===== config.mk =====
export PLATFORM = asap7
export DESIGN_NAME = hs_rx_pkt_parser_flat
export DESIGN_NICKNAME = d
export VERILOG_FILES = /design/src/rtl/hs_rx_pkt_parser_pkg.sv /design/src/rtl/hs_rx_pkt_parser_if.sv /design/src/rtl/hs_rx_pkt_parser_crc16.sv /design/src/rtl/hs_rx_pkt_parser.sv /design/src/flat_wrapper.sv
export SDC_FILE = /design/constraint.sdc
export NUM_CORES = 1
export LEC_CHECK = 0
export BUFFER_PORTS_ARGS = -buffer_cell BUFx2_ASAP7_75t_R
export CAP_MARGIN = 20
export CORE_ASPECT_RATIO = 1.2
export CORE_MARGIN = 2
export CORE_UTILIZATION = 35
export CORNER = WC
export DETAILED_ROUTE_END_ITERATION = 12
export MAX_ROUTING_LAYER = M5
export PLACE_DENSITY = 0.64
export SYNTH_ARGS = -nofsm -noshare
export SYNTH_HDL_FRONTEND = slang
export SYNTH_SLANG_ARGS = --single-unit

===== constraint.sdc =====
# times in ps, capacitances in fF
create_clock -name RxByteClkHS -period 1140 [get_ports RxByteClkHS]
set_input_delay 114 -clock RxByteClkHS [delete_from_list [all_inputs] [get_ports RxByteClkHS]]
set_output_delay 114 -clock RxByteClkHS [all_outputs]
set_load 2 [all_outputs]

===== src/rtl/hs_rx_pkt_parser_pkg.sv =====
// Shared constants for the HS receive packet parser: state encoding, header
// byte indices, CRC16 parameters and the byte-wide CRC step.
package hs_rx_pkg;

  localparam logic [2:0] ST_IDLE    = 3'd0;
  localparam logic [2:0] ST_ARMED   = 3'd1;
  localparam logic [2:0] ST_HDR     = 3'd2;
  localparam logic [2:0] ST_PAYLOAD = 3'd3;
  localparam logic [2:0] ST_FOOTER  = 3'd4;
  localparam logic [2:0] ST_DONE    = 3'd5;

  localparam logic [1:0] HDR_DI     = 2'd0;
  localparam logic [1:0] HDR_WC_LSB = 2'd1;
  localparam logic [1:0] HDR_WC_MSB = 2'd2;
  localparam logic [1:0] HDR_ECC    = 2'd3;

  localparam logic [15:0] CRC_POLY = 16'h8408;
  localparam logic [15:0] CRC_SEED = 16'hFFFF;

  localparam logic [5:0] SHORT_DT_MAX_DEF = 6'h0F;

  // Reflected CRC16, data consumed LSB-first.
  function automatic logic [15:0] crc16Byte(input logic [15:0] crcIn,
                                            input logic [7:0]  dataIn);
    logic [15:0] c;
    c = crcIn;
    for (int unsigned i = 0; i < 8; i++) begin
      if (c[0] ^ dataIn[i]) c = (c >> 1) ^ CRC_POLY;
      else                  c = c >> 1;
    end
    return c;
  endfunction

endpackage


===== src/rtl/hs_rx_pkt_parser_if.sv =====
// Byte-side PPI inputs and link-layer packet outputs of the HS receive parser.
interface hs_rx_pkt_parser_if;
  logic        RxActiveHS;
  logic        RxSyncHS;
  logic        RxValidHS;
  logic [7:0]  RxDataHS;
  logic        PktHdrValid;
  logic [1:0]  PktVC;
  logic [5:0]  PktDataType;
  logic [15:0] PktWordCount;
  logic [7:0]  PktEcc;
  logic        PktShort;
  logic [7:0]  PayloadData;
  logic        PayloadValid;
  logic        PayloadLast;
  logic        PktDone;
  logic        PktAbort;
  logic        CrcErr;

  modport master (
    output RxActiveHS, RxSyncHS, RxValidHS, RxDataHS,
    input  PktHdrValid, PktVC, PktDataType, PktWordCount, PktEcc, PktShort,
           PayloadData, PayloadValid, PayloadLast, PktDone, PktAbort, CrcErr
  );

  modport slave (
    input  RxActiveHS, RxSyncHS, RxValidHS, RxDataHS,
    output PktHdrValid, PktVC, PktDataType, PktWordCount, PktEcc, PktShort,
           PayloadData, PayloadValid, PayloadLast, PktDone, PktAbort, CrcErr
  );
endinterface


===== src/rtl/hs_rx_pkt_parser_crc16.sv =====
// Byte-wide CRC16 accumulator with synchronous clear and enable.
module hs_rx_crc16
  import hs_rx_pkg::*;
(
  input  logic        clk,
  input  logic        rstN,
  input  logic        clr,
  input  logic        en,
  input  logic [7:0]  data,
  output logic [15:0] crc
);

  always_ff @(posedge clk or negedge rstN) begin
    if (!rstN)    crc <= CRC_SEED;
    else if (clr) crc <= CRC_SEED;
    else if (en)  crc <= crc16Byte(crc, data);
  end

endmodule


===== src/rtl/hs_rx_pkt_parser.sv =====
// CSI-2 packet parser on the HS receive byte stream (RxByteClkHS domain).
// Define HS_RX_CRC_CHECK_EN to check the payload CRC16 against the footer.
module hs_rx_pkt_parser
  import hs_rx_pkg::*;
#(
  parameter int unsigned WC_W         = 16,
  parameter logic [5:0]  SHORT_DT_MAX = SHORT_DT_MAX_DEF
) (
  input logic              RxByteClkHS,
  input logic              RST,
  hs_rx_pkt_parser_if.slave bus
);

  logic [2:0]      state;
  logic [1:0]      hdrIdx;
  logic [7:0]      diReg;
  logic [15:0]     wcReg;
  logic [WC_W-1:0] remaining;
  logic            footHi;
  logic            accept;
  logic            inBurst;
  logic            isShort;

  assign accept  = bus.RxValidHS & bus.RxActiveHS;
  assign inBurst = (state == ST_ARMED) || (state == ST_HDR) ||
                   (state == ST_PAYLOAD) || (state == ST_FOOTER);
  assign isShort = (diReg[5:0] <= SHORT_DT_MAX);

  always_ff @(posedge RxByteClkHS or negedge RST) begin
    if (!RST) begin
      state            <= ST_IDLE;
      hdrIdx           <= HDR_DI;
      diReg            <= '0;
      wcReg            <= '0;
      remaining        <= '0;
      footHi           <= 1'b0;
      bus.PktHdrValid  <= 1'b0;
      bus.PktVC        <= '0;
      bus.PktDataType  <= '0;
      bus.PktWordCount <= '0;
      bus.PktEcc       <= '0;
      bus.PktShort     <= 1'b0;
      bus.PayloadData  <= '0;
      bus.PayloadValid <= 1'b0;
      bus.PayloadLast  <= 1'b0;
      bus.PktDone      <= 1'b0;
      bus.PktAbort     <= 1'b0;
    end else begin
      bus.PktHdrValid  <= 1'b0;
      bus.PayloadValid <= 1'b0;
      bus.PayloadLast  <= 1'b0;
      bus.PktDone      <= 1'b0;
      bus.PktAbort     <= 1'b0;
      if (inBurst && !bus.RxActiveHS) begin
        bus.PktAbort <= 1'b1;
        state        <= ST_IDLE;
      end else begin
        case (state)
          ST_IDLE: begin
            if (bus.RxSyncHS && bus.RxActiveHS) begin
              if (bus.RxValidHS) begin
                diReg  <= bus.RxDataHS;
                hdrIdx <= HDR_WC_LSB;
                state  <= ST_HDR;
              end else begin
                state <= ST_ARMED;
              end
            end
          end
          ST_ARMED: begin
            if (accept) begin
              diReg  <= bus.RxDataHS;
              hdrIdx <= HDR_WC_LSB;
              state  <= ST_HDR;
            end
          end
          ST_HDR: begin
            if (accept) begin
              case (hdrIdx)
                HDR_WC_LSB: begin
                  wcReg[7:0] <= bus.RxDataHS;
                  hdrIdx     <= HDR_WC_MSB;
                end
                HDR_WC_MSB: begin
                  wcReg[15:8] <= bus.RxDataHS;
                  hdrIdx      <= HDR_ECC;
                end
                HDR_ECC: begin
                  bus.PktHdrValid  <= 1'b1;
                  bus.PktVC        <= diReg[7:6];
                  bus.PktDataType  <= diReg[5:0];
                  bus.PktWordCount <= wcReg;
                  bus.PktEcc       <= bus.RxDataHS;
                  bus.PktShort     <= isShort;
                  footHi           <= 1'b0;
                  if (isShort) begin
                    bus.PktDone <= 1'b1;
                    state       <= ST_DONE;
                  end else if (wcReg == '0) begin
                    state <= ST_FOOTER;
                  end else begin
                    remaining <= WC_W'(wcReg);
                    state     <= ST_PAYLOAD;
                  end
                end
                default: hdrIdx <= HDR_WC_LSB;
              endcase
            end
          end
          ST_PAYLOAD: begin
            if (accept) begin
              bus.PayloadData  <= bus.RxDataHS;
              bus.PayloadValid <= 1'b1;
              remaining        <= remaining - WC_W'(1);
              if (remaining == WC_W'(1)) begin
                bus.PayloadLast <= 1'b1;
                state           <= ST_FOOTER;
              end
            end
          end
          ST_FOOTER: begin
            if (accept) begin
              if (!footHi) begin
                footHi <= 1'b1;
              end else begin
                bus.PktDone <= 1'b1;
                state       <= ST_DONE;
              end
            end
          end
          ST_DONE: begin
            if (!bus.RxActiveHS) state <= ST_IDLE;
          end
          default: state <= ST_IDLE;
        endcase
      end
    end
  end

`ifdef HS_RX_CRC_CHECK_EN
  logic        diAcc;
  logic        payAcc;
  logic [15:0] crcVal;
  logic [7:0]  footLsb;

  // CRC restarts on every DI byte, so WC=0 packets compare against the seed.
  assign diAcc  = accept && ((state == ST_ARMED) ||
                             (state == ST_IDLE && bus.RxSyncHS));
  assign payAcc = accept && (state == ST_PAYLOAD);

  hs_rx_crc16 uCrc (
    .clk  (RxByteClkHS),
    .rstN (RST),
    .clr  (diAcc),
    .en   (payAcc),
    .data (bus.RxDataHS),
    .crc  (crcVal)
  );

  always_ff @(posedge RxByteClkHS or negedge RST) begin
    if (!RST) begin
      footLsb    <= '0;
      bus.CrcErr <= 1'b0;
    end else begin
      bus.CrcErr <= 1'b0;
      if (accept && state == ST_FOOTER && bus.RxActiveHS) begin
        if (!footHi) footLsb    <= bus.RxDataHS;
        else         bus.CrcErr <= (crcVal != {bus.RxDataHS, footLsb});
      end
    end
  end
`else
  assign bus.CrcErr = 1'b0;
`endif

endmodule

===== src/flat_wrapper.sv =====
// flat-port wrapper written by rule: the top's interface ports become plain ports
module hs_rx_pkt_parser_flat import hs_rx_pkg::*;
#(
  parameter int unsigned WC_W         = 16,
  parameter logic [5:0]  SHORT_DT_MAX = SHORT_DT_MAX_DEF
)
  (RxByteClkHS, RST, bus_RxActiveHS, bus_RxSyncHS, bus_RxValidHS, bus_RxDataHS, bus_PktHdrValid, bus_PktVC, bus_PktDataType, bus_PktWordCount, bus_PktEcc, bus_PktShort, bus_PayloadData, bus_PayloadValid, bus_PayloadLast, bus_PktDone, bus_PktAbort, bus_CrcErr);
  hs_rx_pkt_parser_if bus_i ();
  input logic RxByteClkHS;
  input logic RST;
  input wire logic [$bits(bus_i.RxActiveHS)-1:0] bus_RxActiveHS;
  input wire logic [$bits(bus_i.RxSyncHS)-1:0] bus_RxSyncHS;
  input wire logic [$bits(bus_i.RxValidHS)-1:0] bus_RxValidHS;
  input wire logic [$bits(bus_i.RxDataHS)-1:0] bus_RxDataHS;
  output wire logic [$bits(bus_i.PktHdrValid)-1:0] bus_PktHdrValid;
  output wire logic [$bits(bus_i.PktVC)-1:0] bus_PktVC;
  output wire logic [$bits(bus_i.PktDataType)-1:0] bus_PktDataType;
  output wire logic [$bits(bus_i.PktWordCount)-1:0] bus_PktWordCount;
  output wire logic [$bits(bus_i.PktEcc)-1:0] bus_PktEcc;
  output wire logic [$bits(bus_i.PktShort)-1:0] bus_PktShort;
  output wire logic [$bits(bus_i.PayloadData)-1:0] bus_PayloadData;
  output wire logic [$bits(bus_i.PayloadValid)-1:0] bus_PayloadValid;
  output wire logic [$bits(bus_i.PayloadLast)-1:0] bus_PayloadLast;
  output wire logic [$bits(bus_i.PktDone)-1:0] bus_PktDone;
  output wire logic [$bits(bus_i.PktAbort)-1:0] bus_PktAbort;
  output wire logic [$bits(bus_i.CrcErr)-1:0] bus_CrcErr;
  assign bus_i.RxActiveHS = bus_RxActiveHS;
  assign bus_i.RxSyncHS = bus_RxSyncHS;
  assign bus_i.RxValidHS = bus_RxValidHS;
  assign bus_i.RxDataHS = bus_RxDataHS;
  assign bus_PktHdrValid = bus_i.PktHdrValid;
  assign bus_PktVC = bus_i.PktVC;
  assign bus_PktDataType = bus_i.PktDataType;
  assign bus_PktWordCount = bus_i.PktWordCount;
  assign bus_PktEcc = bus_i.PktEcc;
  assign bus_PktShort = bus_i.PktShort;
  assign bus_PayloadData = bus_i.PayloadData;
  assign bus_PayloadValid = bus_i.PayloadValid;
  assign bus_PayloadLast = bus_i.PayloadLast;
  assign bus_PktDone = bus_i.PktDone;
  assign bus_PktAbort = bus_i.PktAbort;
  assign bus_CrcErr = bus_i.CrcErr;
  hs_rx_pkt_parser #(.WC_W(WC_W), .SHORT_DT_MAX(SHORT_DT_MAX)) u_core (.RxByteClkHS(RxByteClkHS), .RST(RST), .bus(bus_i));
endmodule

==> results.py, run 1 <==
metrics = {
    "run_status": {
        "status": "complete, no violations",
    },
    "place": {
        "io_buffer_count": 58,
        "dp_hpwl_um": 1130,
        "dp_slack_ps": 492,
        "place.gp.congestion": 0.674,
        "placed_cell_area_um2": 79.7,
    },
    "global_route": {
        "grt_pass1_wl_um": 2380,
        "grtUsageTotal_pct": 7.25,
        "grt_pass1_vias": 4405,
        "grt-ovfl-total": 0,
        "grt_start_max_net_pins": 59,
    },
    "detailed_routing": {
        "postRouteAntennaNets": 0,
        "wirelength_um": 1530,
        "drt-m2-wl_um": 555,
        "drtPass1Iterations": 3,
        "post_drt_wl_per_cell_um": 2.06,
        "vias_per_cell": 6.46,
        "dr_wl_m3_um": 796,
        "routed.top_layer": "M5",
        "first_iter_violations": 167,
        "wl_m4_um": 135,
        "vias": 4805,
        "drc": 0,
    },
    "synthesis": {
        "syn_inst": 494,
        "synth_top_cell_area_share_pct": 48.5,
        "synth_cell_type_count": 40,
        "yosysTopAreaCell": "DFFASRHQNx1",
        "ys_warn_count": 1,
        "synth_seq_cells": 92,
        "postSynthAreaPerCell_um2": 0.146,
        "ys_top_cells_by_area": "DFFASRHQNx1 (48%), AO21x1 (5.7%), NAND2x1 (5.7%)",
        "syn_area_um2": 72.0,
        "yosysSeqAreaShare_pct": 48.5,
    },
    "critical_path": {
        "start_kind": "flip-flop",
        "startpoint": "u_core.state[1]$_DFFE_PN0P_",
        "max_stage_delay_ps": 152,
        "required_ps": 1209,
        "slowest_stage": "DFFASRHQNx1",
        "path_class": "reg -> reg",
        "crit_chain": "INVx1, AND3x1, AND2x2, OR2x6, AO22x1",
        "crit_path_end_kind": "flip-flop",
        "critPathMaxFanout": 28,
        "cp_data_arrival_time_ps": 727,
        "reg2reg_from": "u_core.state[1]$_DFFE_PN0P_",
    },
    "floorplanning": {
        "fp.dieW_um": 17.1,
        "die_h_um": 19.7,
        "row_count": 57,
        "core_area_um2": 200,
        "io_pins": 60,
        "dieArea_um2": 337,
        "initial_utilization_pct": 35.9,
    },
    "sta": {
        "finalHoldViolCount": 0,
        "fin_setup_tns_ps": 0,
        "setup_violations": 0,
        "layout_setup_ws_ps": 482,
        "finClkSkew_ps": 7.03,
        "finalCritPeriodShare_pct": 57.7,
        "whs_ps": 40.8,
        "worst_pin_slew_ps": 256,
        "period_minus_slack_ps": 658,
        "drv_slew": 0,
        "clock.fmax_mhz": 1520,
        "slew_headroom_pct": 19.9,
        "rsz0062_at_grt": "false",
    },
    "cells_and_area": {
        "syn_to_final_growth_pct": 14.0,
        "layout-drive-gt1-share_pct": 25.9,
        "num_antenna_cells": 0,
        "nNetsFinal": 638,
        "mostFrequentLayoutCells": "DFFASRHQNx1 (92), TIEHIx1 (92), INVx1 (71)",
        "finalInstanceArea_um2": 82.1,
    },
    "power": {
        "peakVddDrop_mv": 0.963,
        "power_density_mw_per_mm2": 4330,
        "p_leak_uw": 0.718,
    },
    "job": {
        "drv_cap": 0,
    },
    "clocking": {
        "htree_levels": 3,
        "path_clk_slew_ps": 44,
        "cts.root.buffer_cell": "BUFx4",
        "postCtsHoldBufs": 0,
        "cts_setup_buffers": 0,
        "cts_tree": "built",
        "post_cts_resized": 0,
        "cts_sinks": 92,
        "clockBufferDepth": 2,
        "clk_latency_ps": 97,
        "numCtsBuffers": 9,
    },
    "worst_hold_path": {
        "hold_path.class": "in -> async",
    },
}
[cells by family (layout without fill, tap and decap cells)]
logic type                Yosys count  in the layout  share of synthesized area [%]
and+or+nand+nor                   143            143                           18.2
xor gates and xnor gates            1              1                          0.223
AOI/OAI and AO/OA                 150            150                           22.7
DFF                                92             92                           48.5
other                               2             93                          0.122
buffers and inverters             106            151                           10.3
[worst paths after layout]
| kind | slack [ps] | end | depth (start not counted) |
|---|---|---|---|
| max in group asynchronous | 864 | u_core.diReg[0]$_DFFE_PN0P_ | 2 |
| setup / recovery | 482 | u_core.remaining[5]$_DFFE_PN0P_ | 5 |
| min in group RxByteClkHS | 48 | u_core.bus.PktAbort$_DFF_PN0_ | 2 |
| hold / removal | 41 | u_core.bus.PktAbort$_DFF_PN0_ | 1 |
| hold reg to reg | 87 | u_core.remaining[7]$_DFFE_PN0P_ | 1 |
| setup reg to reg | 482 | u_core.remaining[5]$_DFFE_PN0P_ | 5 |
[power breakdown]
part           total [uW]  switching (uW)  internal, uW
sequential            157            33.4           123
combinational         150            73.5          75.9
clock                48.3            27.0          21.3
[flip-flops by register name (all words and copies together), names as in the netlist, 2 cells and up]
signal / cells
u_core.bus.PktWordCount: 16
u_core.remaining: 16
u_core.wcReg: 16
u_core.bus.PayloadData: 8
u_core.bus.PktEcc: 8
u_core.diReg: 8
u_core.bus.PktDataType: 6
u_core.state: 3
u_core.bus.PktVC: 2
u_core.hdrIdx: 2
[Yosys cell counts]
cell type and number:
AO31x2 1, BUFx4f 4, AO21x1 47, OR2x6 1, TIEHIx1 1, OA33x2 1
TIELOx1 1, AND4x1 14, BUFx3 4, AOI211x1 1, AOI22x1 7, NAND2x1 47
XOR2x2 1, AOI221x1 1, OR2x2 2, OA21x2 37, OA211x2 2, AO221x1 1
OR4x1 4, OAI21x1 17, OR3x1 8, AND5x1 2, AND3x1 11, AO21x2 9
AO32x1 6, AOI21x1 4, INVx1 71, BUFx2 10, NAND3x1 1, NOR2x1 28
AO22x1 8, BUFx12f 4, BUFx6f 10, AND2x2 24, OAI22x1 4, INVx2 2
AND3x4 1, AO22x2 4, DFFASRHQNx1 92, INVx8 1
[stage by stage]
stage / cells / util, % / total power (uW)
final: 744 / 41.0 / 355
after global routing: 744 / 41.0 / 369
after CTS: 744 / 41.0 / 357
after detailed placement: 728 / 39.8 / 310
after global placement: 728 / 39.8 / 308
after floorplan: 585 / - / 275
[layout make-up]
type                       instances  area, um2
clock buffer                      12       1.50
clock inverter                     4      0.860
fill                             991        118
inverter                          74       3.37
multi-input combinational        294       29.6
sequential                        92       34.9
tap                              114       3.32
tie                               93       4.07
timing repair buffer              61       4.48
[worst max-delay path, delay by kind of cell, from the launching register on]
family | cells | cell delay (ps)
buffers and inverters | 1 | 73
flip-flops | 1 | 152
AND/OR/NAND/NOR | 3 | 356
AO/OA/AOI/OAI | 1 | 43
[metal layers]
| metal | vias to the layer above | global-route usage [%] |
|---|---|---|
| M7 | - | - |
| M6 | 0 | - |
| M5 | 0 | 1.48 |
| M4 | 49 | 2.05 |
| M3 | 244 | 11.5 |
| M2 | 2707 | 12.0 |
| M1 | 1805 | - |
No activity file was read; power rests on OpenSTA's default activity.
==> run 2, diff against run 1 <==
Settings changed: PLACE_DENSITY 0.64 to 0.66.
Clock period 1140 ps to 585 ps, I/O delays scaled along.
==> run 2 against run 1 <==
Net effect: final area up 1.3%; worst hold slack got worse by 26 ps; maximum frequency up 26%; total power grew 93%; worst setup slack worse by 420 ps; non-clock buffer count is 17 higher; register-to-register slack worse by 420 ps; clock skew shrank 0.19 ps.
==> results.py, run 2 (synthesis results as in run 1) <==
metrics = {
    "clocking": {
        "clk_latency_ps": 97,
        "cts_tree": "built",
        "numCtsBuffers": 9,
        "cts.root.buffer_cell": "BUFx4",
        "post_cts_resized": 0,
        "postCtsHoldBufs": 9,
        "cts_sinks": 92,
        "clockBufferDepth": 2,
        "path_clk_slew_ps": 43,
        "htree_levels": 3,
        "cts_setup_buffers": 0,
    },
    "place": {
        "post-place-cells": 735,
        "io_buffer_count": 58,
        "dp_slack_ps": 76.9,
        "dp_hpwl_um": 1150,
        "place.gp.congestion": 0.594,
    },
    "detailed_routing": {
        "vias": 4879,
        "drtPass1Iterations": 4,
        "postRouteAntennaNets": 0,
        "first_iter_violations": 109,
        "vias_per_cell": 6.41,
        "drc": 0,
        "post_drt_wl_per_cell_um": 2.04,
        "wirelength_um": 1550,
    },
    "critical_path": {
        "path_class": "reg -> reg",
        "start_kind": "flip-flop",
        "crit_chain": "BUFx2, OR3x1, NOR2x1, AO32x1, AOI22x1",
        "cp_data_arrival_time_ps": 584,
        "slowest_stage": "OR3x1",
        "required_ps": 648,
        "critPathMaxFanout": 21,
        "crit_path_end_kind": "flip-flop",
        "max_stage_delay_ps": 133,
    },
    "floorplanning": {
        "io_pins": 60,
        "die_h_um": 19.7,
        "core_area_um2": 200,
        "initial_utilization_pct": 35.9,
        "dieArea_um2": 337,
        "fp.dieW_um": 17.1,
        "row_count": 57,
    },
    "power": {
        "peakVddDrop_mv": 1.80,
        "p_int_uw": 423,
        "p_leak_uw": 0.737,
        "netSwitchingPower_uw": 262,
        "p_sw_share_pct": 38.2,
        "p_clk_share_pct": 12.4,
        "p_seq_share_pct": 44.0,
        "power_density_mw_per_mm2": 8250,
        "pwr-share-comb_pct": 43.6,
    },
    "sta": {
        "layout_setup_ws_ps": 64.3,
        "rsz0062_at_grt": "false",
        "fin_setup_tns_ps": 0,
        "clock.fmax_mhz": 1920,
        "whs_ps": 15.0,
        "setup_violations": 0,
        "finalHoldViolCount": 0,
        "finClkSkew_ps": 6.84,
        "period_minus_slack_ps": 521,
        "slew_headroom_pct": 26.7,
        "drv_slew": 0,
        "worst_pin_slew_ps": 235,
        "finalCritPeriodShare_pct": 89.0,
    },
    "cells_and_area": {
        "final-instance-count-excl-fill": 761,
        "layout-drive-gt1-share_pct": 27.8,
        "nFillCells": 1033,
        "reg.largest.list": "u_core.bus.PktWordCount: 16 flops, u_core.remaining: 16 flops, u_core.wcReg: 16 flops",
        "syn_to_final_growth_pct": 15.5,
        "num_antenna_cells": 0,
        "nNetsFinal": 655,
        "mostFrequentLayoutCells": "DFFASRHQNx1 (92), TIEHIx1 (92), BUFx2 (76)",
    },
    "global_route": {
        "grt_pass1_wl_um": 2400,
        "grt_pass1_vias": 4590,
        "grt-ovfl-total": 0,
        "grt_start_max_net_pins": 59,
        "grtUsageTotal_pct": 7.38,
    },
    "run_status": {
        "status": "complete, no violations",
    },
    "job": {
        "drv_cap": 0,
    },
    "worst_hold_path": {
        "hold_path.class": "in -> async",
    },
}
-- run 2: cell count changes in the layout (fill, tap and decap cells not counted), sizes merged --
cell	delta
INV	+1
BUF	+16
-- run 2: metrics by stage --
step,area [um2],total power (uW),utilization (%)
final,83.1,686,41.5
after global routing,83.1,714,41.5
after CTS,83.1,690,41.5
after detailed placement,80.3,606,40.1
after global placement,80.3,602,40.1
after floorplan,76.0,536,-
-- run 2: path summary, 6_finish.rpt --
kind                                                 start                                to  slack (ps)  cells after the start
hold / removal                                         RST     u_core.bus.PktAbort$_DFF_PN0_          15                      2
max in group asynchronous                              RST   u_core.remaining[1]$_DFFE_PN0P_         422                      3
setup / recovery               u_core.state[0]$_DFFE_PN0P_  u_core.remaining[10]$_DFFE_PN0P_          64                      5
min in group RxByteClkHS                    bus_RxActiveHS     u_core.bus.PktAbort$_DFF_PN0_          18                      3
hold reg to reg            u_core.remaining[7]$_DFFE_PN0P_   u_core.remaining[7]$_DFFE_PN0P_          84                      1
setup reg to reg               u_core.state[0]$_DFFE_PN0P_  u_core.remaining[10]$_DFFE_PN0P_          64                      5
-- run 2: metal layers --
layer | track usage (%) | routed length (um) | vias to the layer above
M1 | - | - | 1839
M2 | 11.4 | 532 | 2722
M3 | 12.2 | 826 | 263
M4 | 1.96 | 142 | 55
M5 | 1.88 | 49 | 0
M6 | - | 0 | 0
M7 | - | 0 | -
-- run 2: critical path, delay by kind of cell, from the launching register on --
family / cells / cell delay [ps]
AO/OA/AOI/OAI: 2 / 87
flip-flops: 1 / 100
AND/OR/NAND/NOR: 2 / 204
buffers and inverters: 1 / 86
-- run 2: layout make-up --
type | instances | area [um2] | area share [%]
Tap cell | 114 | 3.32 | 4.00
Inverter | 74 | 3.37 | 4.05
Clock buffer | 11 | 1.17 | 1.40
Clock inverter | 5 | 0.933 | 1.12
Multi-Input combinational cell | 294 | 29.6 | 35.6
Timing Repair Buffer | 78 | 5.80 | 6.98
Tie cell | 93 | 4.07 | 4.89
Sequential cell | 92 | 34.9 | 42.0
-- run 2: power by group through the flow --
stage	logic [uW]	clock network (uW)	registers, uW
2_1_floorplan	245	0	290
3_3_place_gp	295	0	306
3_5_place_dp	299	0	307
4_1_cts	301	86.8	302
5_1_grt	316	91.5	307
6_report	299	85.3	302
==> run 3, diff against run 2 <==
Settings changed: BUFFER_PORTS_ARGS -buffer_cell BUFx2_ASAP7_75t_R to -buffer_cell BUFx3_ASAP7_75t_R.
==> run 3 against run 2 <==
Net effect: cell count down 0.13%; combinational power increased by 4%; global-route usage down 0.085 points; core utilization grew 0.39 points; non-clock buffer count shrank 1; critical path depth fell by 1; via count up 1.1%.
==> results.py, run 3 (synthesis results as in run 1) <==
metrics = {
    "cells_and_area": {
        "finalInstanceArea_um2": 83.9,
        "layout-drive-gt1-share_pct": 27.7,
        "regArea_um2": 34.9,
        "final_core_util_pct": 41.9,
        "nNetsFinal": 654,
        "syn_to_final_growth_pct": 16.6,
        "mostFrequentLayoutCells": "DFFASRHQNx1 (92), TIEHIx1 (92), INVx1 (71)",
        "num_antenna_cells": 0,
        "nFillCells": 976,
        "reg.largest.list": "u_core.bus.PktWordCount: 16 flops, u_core.remaining: 16 flops, u_core.wcReg: 16 flops",
        "multiInputGateArea_um2": 29.6,
    },
    "global_route": {
        "grtUsageTotal_pct": 7.29,
        "grt_pass1_wl_um": 2390,
        "grt-ovfl-total": 0,
        "grt_pass1_vias": 4560,
        "grt_start_max_net_pins": 59,
    },
    "power": {
        "power_density_mw_per_mm2": 8440,
        "p_leak_uw": 0.775,
        "power.total_uw": 708,
        "peakVddDrop_mv": 1.93,
    },
    "clocking": {
        "htree_levels": 3,
        "clockBufferDepth": 2,
        "cts.root.buffer_cell": "BUFx4",
        "post_cts_resized": 0,
        "clk_latency_ps": 99,
        "cts_sinks": 92,
        "path_clk_slew_ps": 43,
        "cts_setup_buffers": 0,
        "numCtsBuffers": 9,
        "cts_tree": "built",
    },
    "floorplanning": {
        "core_area_um2": 200,
        "row_count": 57,
        "fp.dieW_um": 17.1,
        "dieArea_um2": 337,
        "die_h_um": 19.7,
        "io_pins": 60,
        "initial_utilization_pct": 35.9,
    },
    "detailed_routing": {
        "vias_per_cell": 6.49,
        "drt-m2-wl_um": 536,
        "first_iter_violations": 138,
        "post_drt_wl_per_cell_um": 2.04,
        "dr_wl_m3_um": 829,
        "drc": 0,
        "wirelength_um": 1550,
        "postRouteAntennaNets": 0,
        "wl_m4_um": 146,
        "drtPass1Iterations": 3,
        "vias": 4933,
    },
    "sta": {
        "finalCritPeriodShare_pct": 86.9,
        "drv_slew": 0,
        "worst_pin_slew_ps": 226,
        "finalHoldViolCount": 0,
        "period_minus_slack_ps": 509,
        "setup_violations": 0,
        "fin_setup_tns_ps": 0,
        "rsz0062_at_grt": "false",
        "clock.fmax_mhz": 1970,
        "slew_headroom_pct": 29.3,
        "finClkSkew_ps": 8.05,
    },
    "place": {
        "placed_cell_area_um2": 81.1,
        "place.gp.congestion": 0.606,
        "io_buffer_count": 58,
        "dp_hpwl_um": 1150,
    },
    "worst_hold_path": {
        "whs_path_depth": 3,
        "hold_path.class": "in -> reg",
    },
    "critical_path": {
        "path_class": "reg -> reg",
        "critPathMaxFanout": 58,
        "reg2reg_depth": 4,
        "start_kind": "flip-flop",
        "crit_path_end_kind": "flip-flop",
        "required_ps": 657,
        "cp_data_arrival_time_ps": 581,
    },
    "run_status": {
        "status": "complete, no violations",
    },
    "job": {
        "drv_cap": 0,
    },
}
[run 3: cell types whose count changed in the layout (fill, tap and decap cells not counted), sizes merged]
cell     before  now
CKINVDC       2    1
INV          77   78
BUF          89   88
[run 3: final cells by class]
type                    instances  share of cell area [%]
repair buffers                 77                    7.80
clock buffers                  11                    1.58
tie cells                      93                    4.85
flip-flops and latches         92                    41.6
inverters                      74                    4.01
clock inverters                 5                   0.973
multi-input cells             294                    35.3
well taps                     114                    3.96
[run 3: worst paths after layout]
path                                            startpoint                                      end  slack (ps)
setup / recovery               u_core.state[1]$_DFFE_PN0P_  u_core.bus.PktWordCount[10]$_DFFE_PN0P_          76
hold / removal                              bus_RxActiveHS            u_core.bus.PktAbort$_DFF_PN0_           6
setup reg to reg               u_core.state[1]$_DFFE_PN0P_  u_core.bus.PktWordCount[10]$_DFFE_PN0P_          76
hold reg to reg            u_core.remaining[7]$_DFFE_PN0P_          u_core.remaining[7]$_DFFE_PN0P_          83
max in group asynchronous                              RST             u_core.hdrIdx[1]$_DFFE_PN0P_         405
min in group asynchronous                              RST         u_core.bus.PayloadLast$_DFF_PN0_          14
[run 3: repair_timing]
action | CTS | global route
endpoints found under the hold margin | 61 | 0
endpoints found under the setup margin | 0 | 0
hold buffers | 10 | 0
[run 3: power breakdown]
| part | total, uW | leakage (uW) | switching, uW | internal (uW) |
|---|---|---|---|---|
| Combinational | 311 | 0.515 | 148 | 162 |
| Clock | 94.6 | 0.0342 | 56.0 | 38.6 |
| Sequential | 303 | 0.226 | 62.0 | 240 |
| Total | 708 | 0.775 | 266 | 441 |
[run 3: per-stage QoR]
stage	worst slack (ps)	std cells	hold slack, ps
after floorplan	170	585	30.3
after global placement	91.2	734	84.0
after detailed placement	84.5	734	82.7
after CTS	81.5	760	3.04
after global routing	62.1	760	2.00
final	76.4	760	6.27
[run 3: metal layers]
layer / part of all wire (%) / global-route usage [%]
M2: 35 / 11.3
M3: 53 / 12.1
M4: 9.4 / 2.10
M5: 2.5 / 1.59
M6: 0 / -
M7: 0 / -
[run 3: critical path, stage by stage (launching register included)]
cell and delay, ps:
DFFASRHQNx1 134, OR3x1 65, OR4x1 118, INVx8 70, OA21x2 61
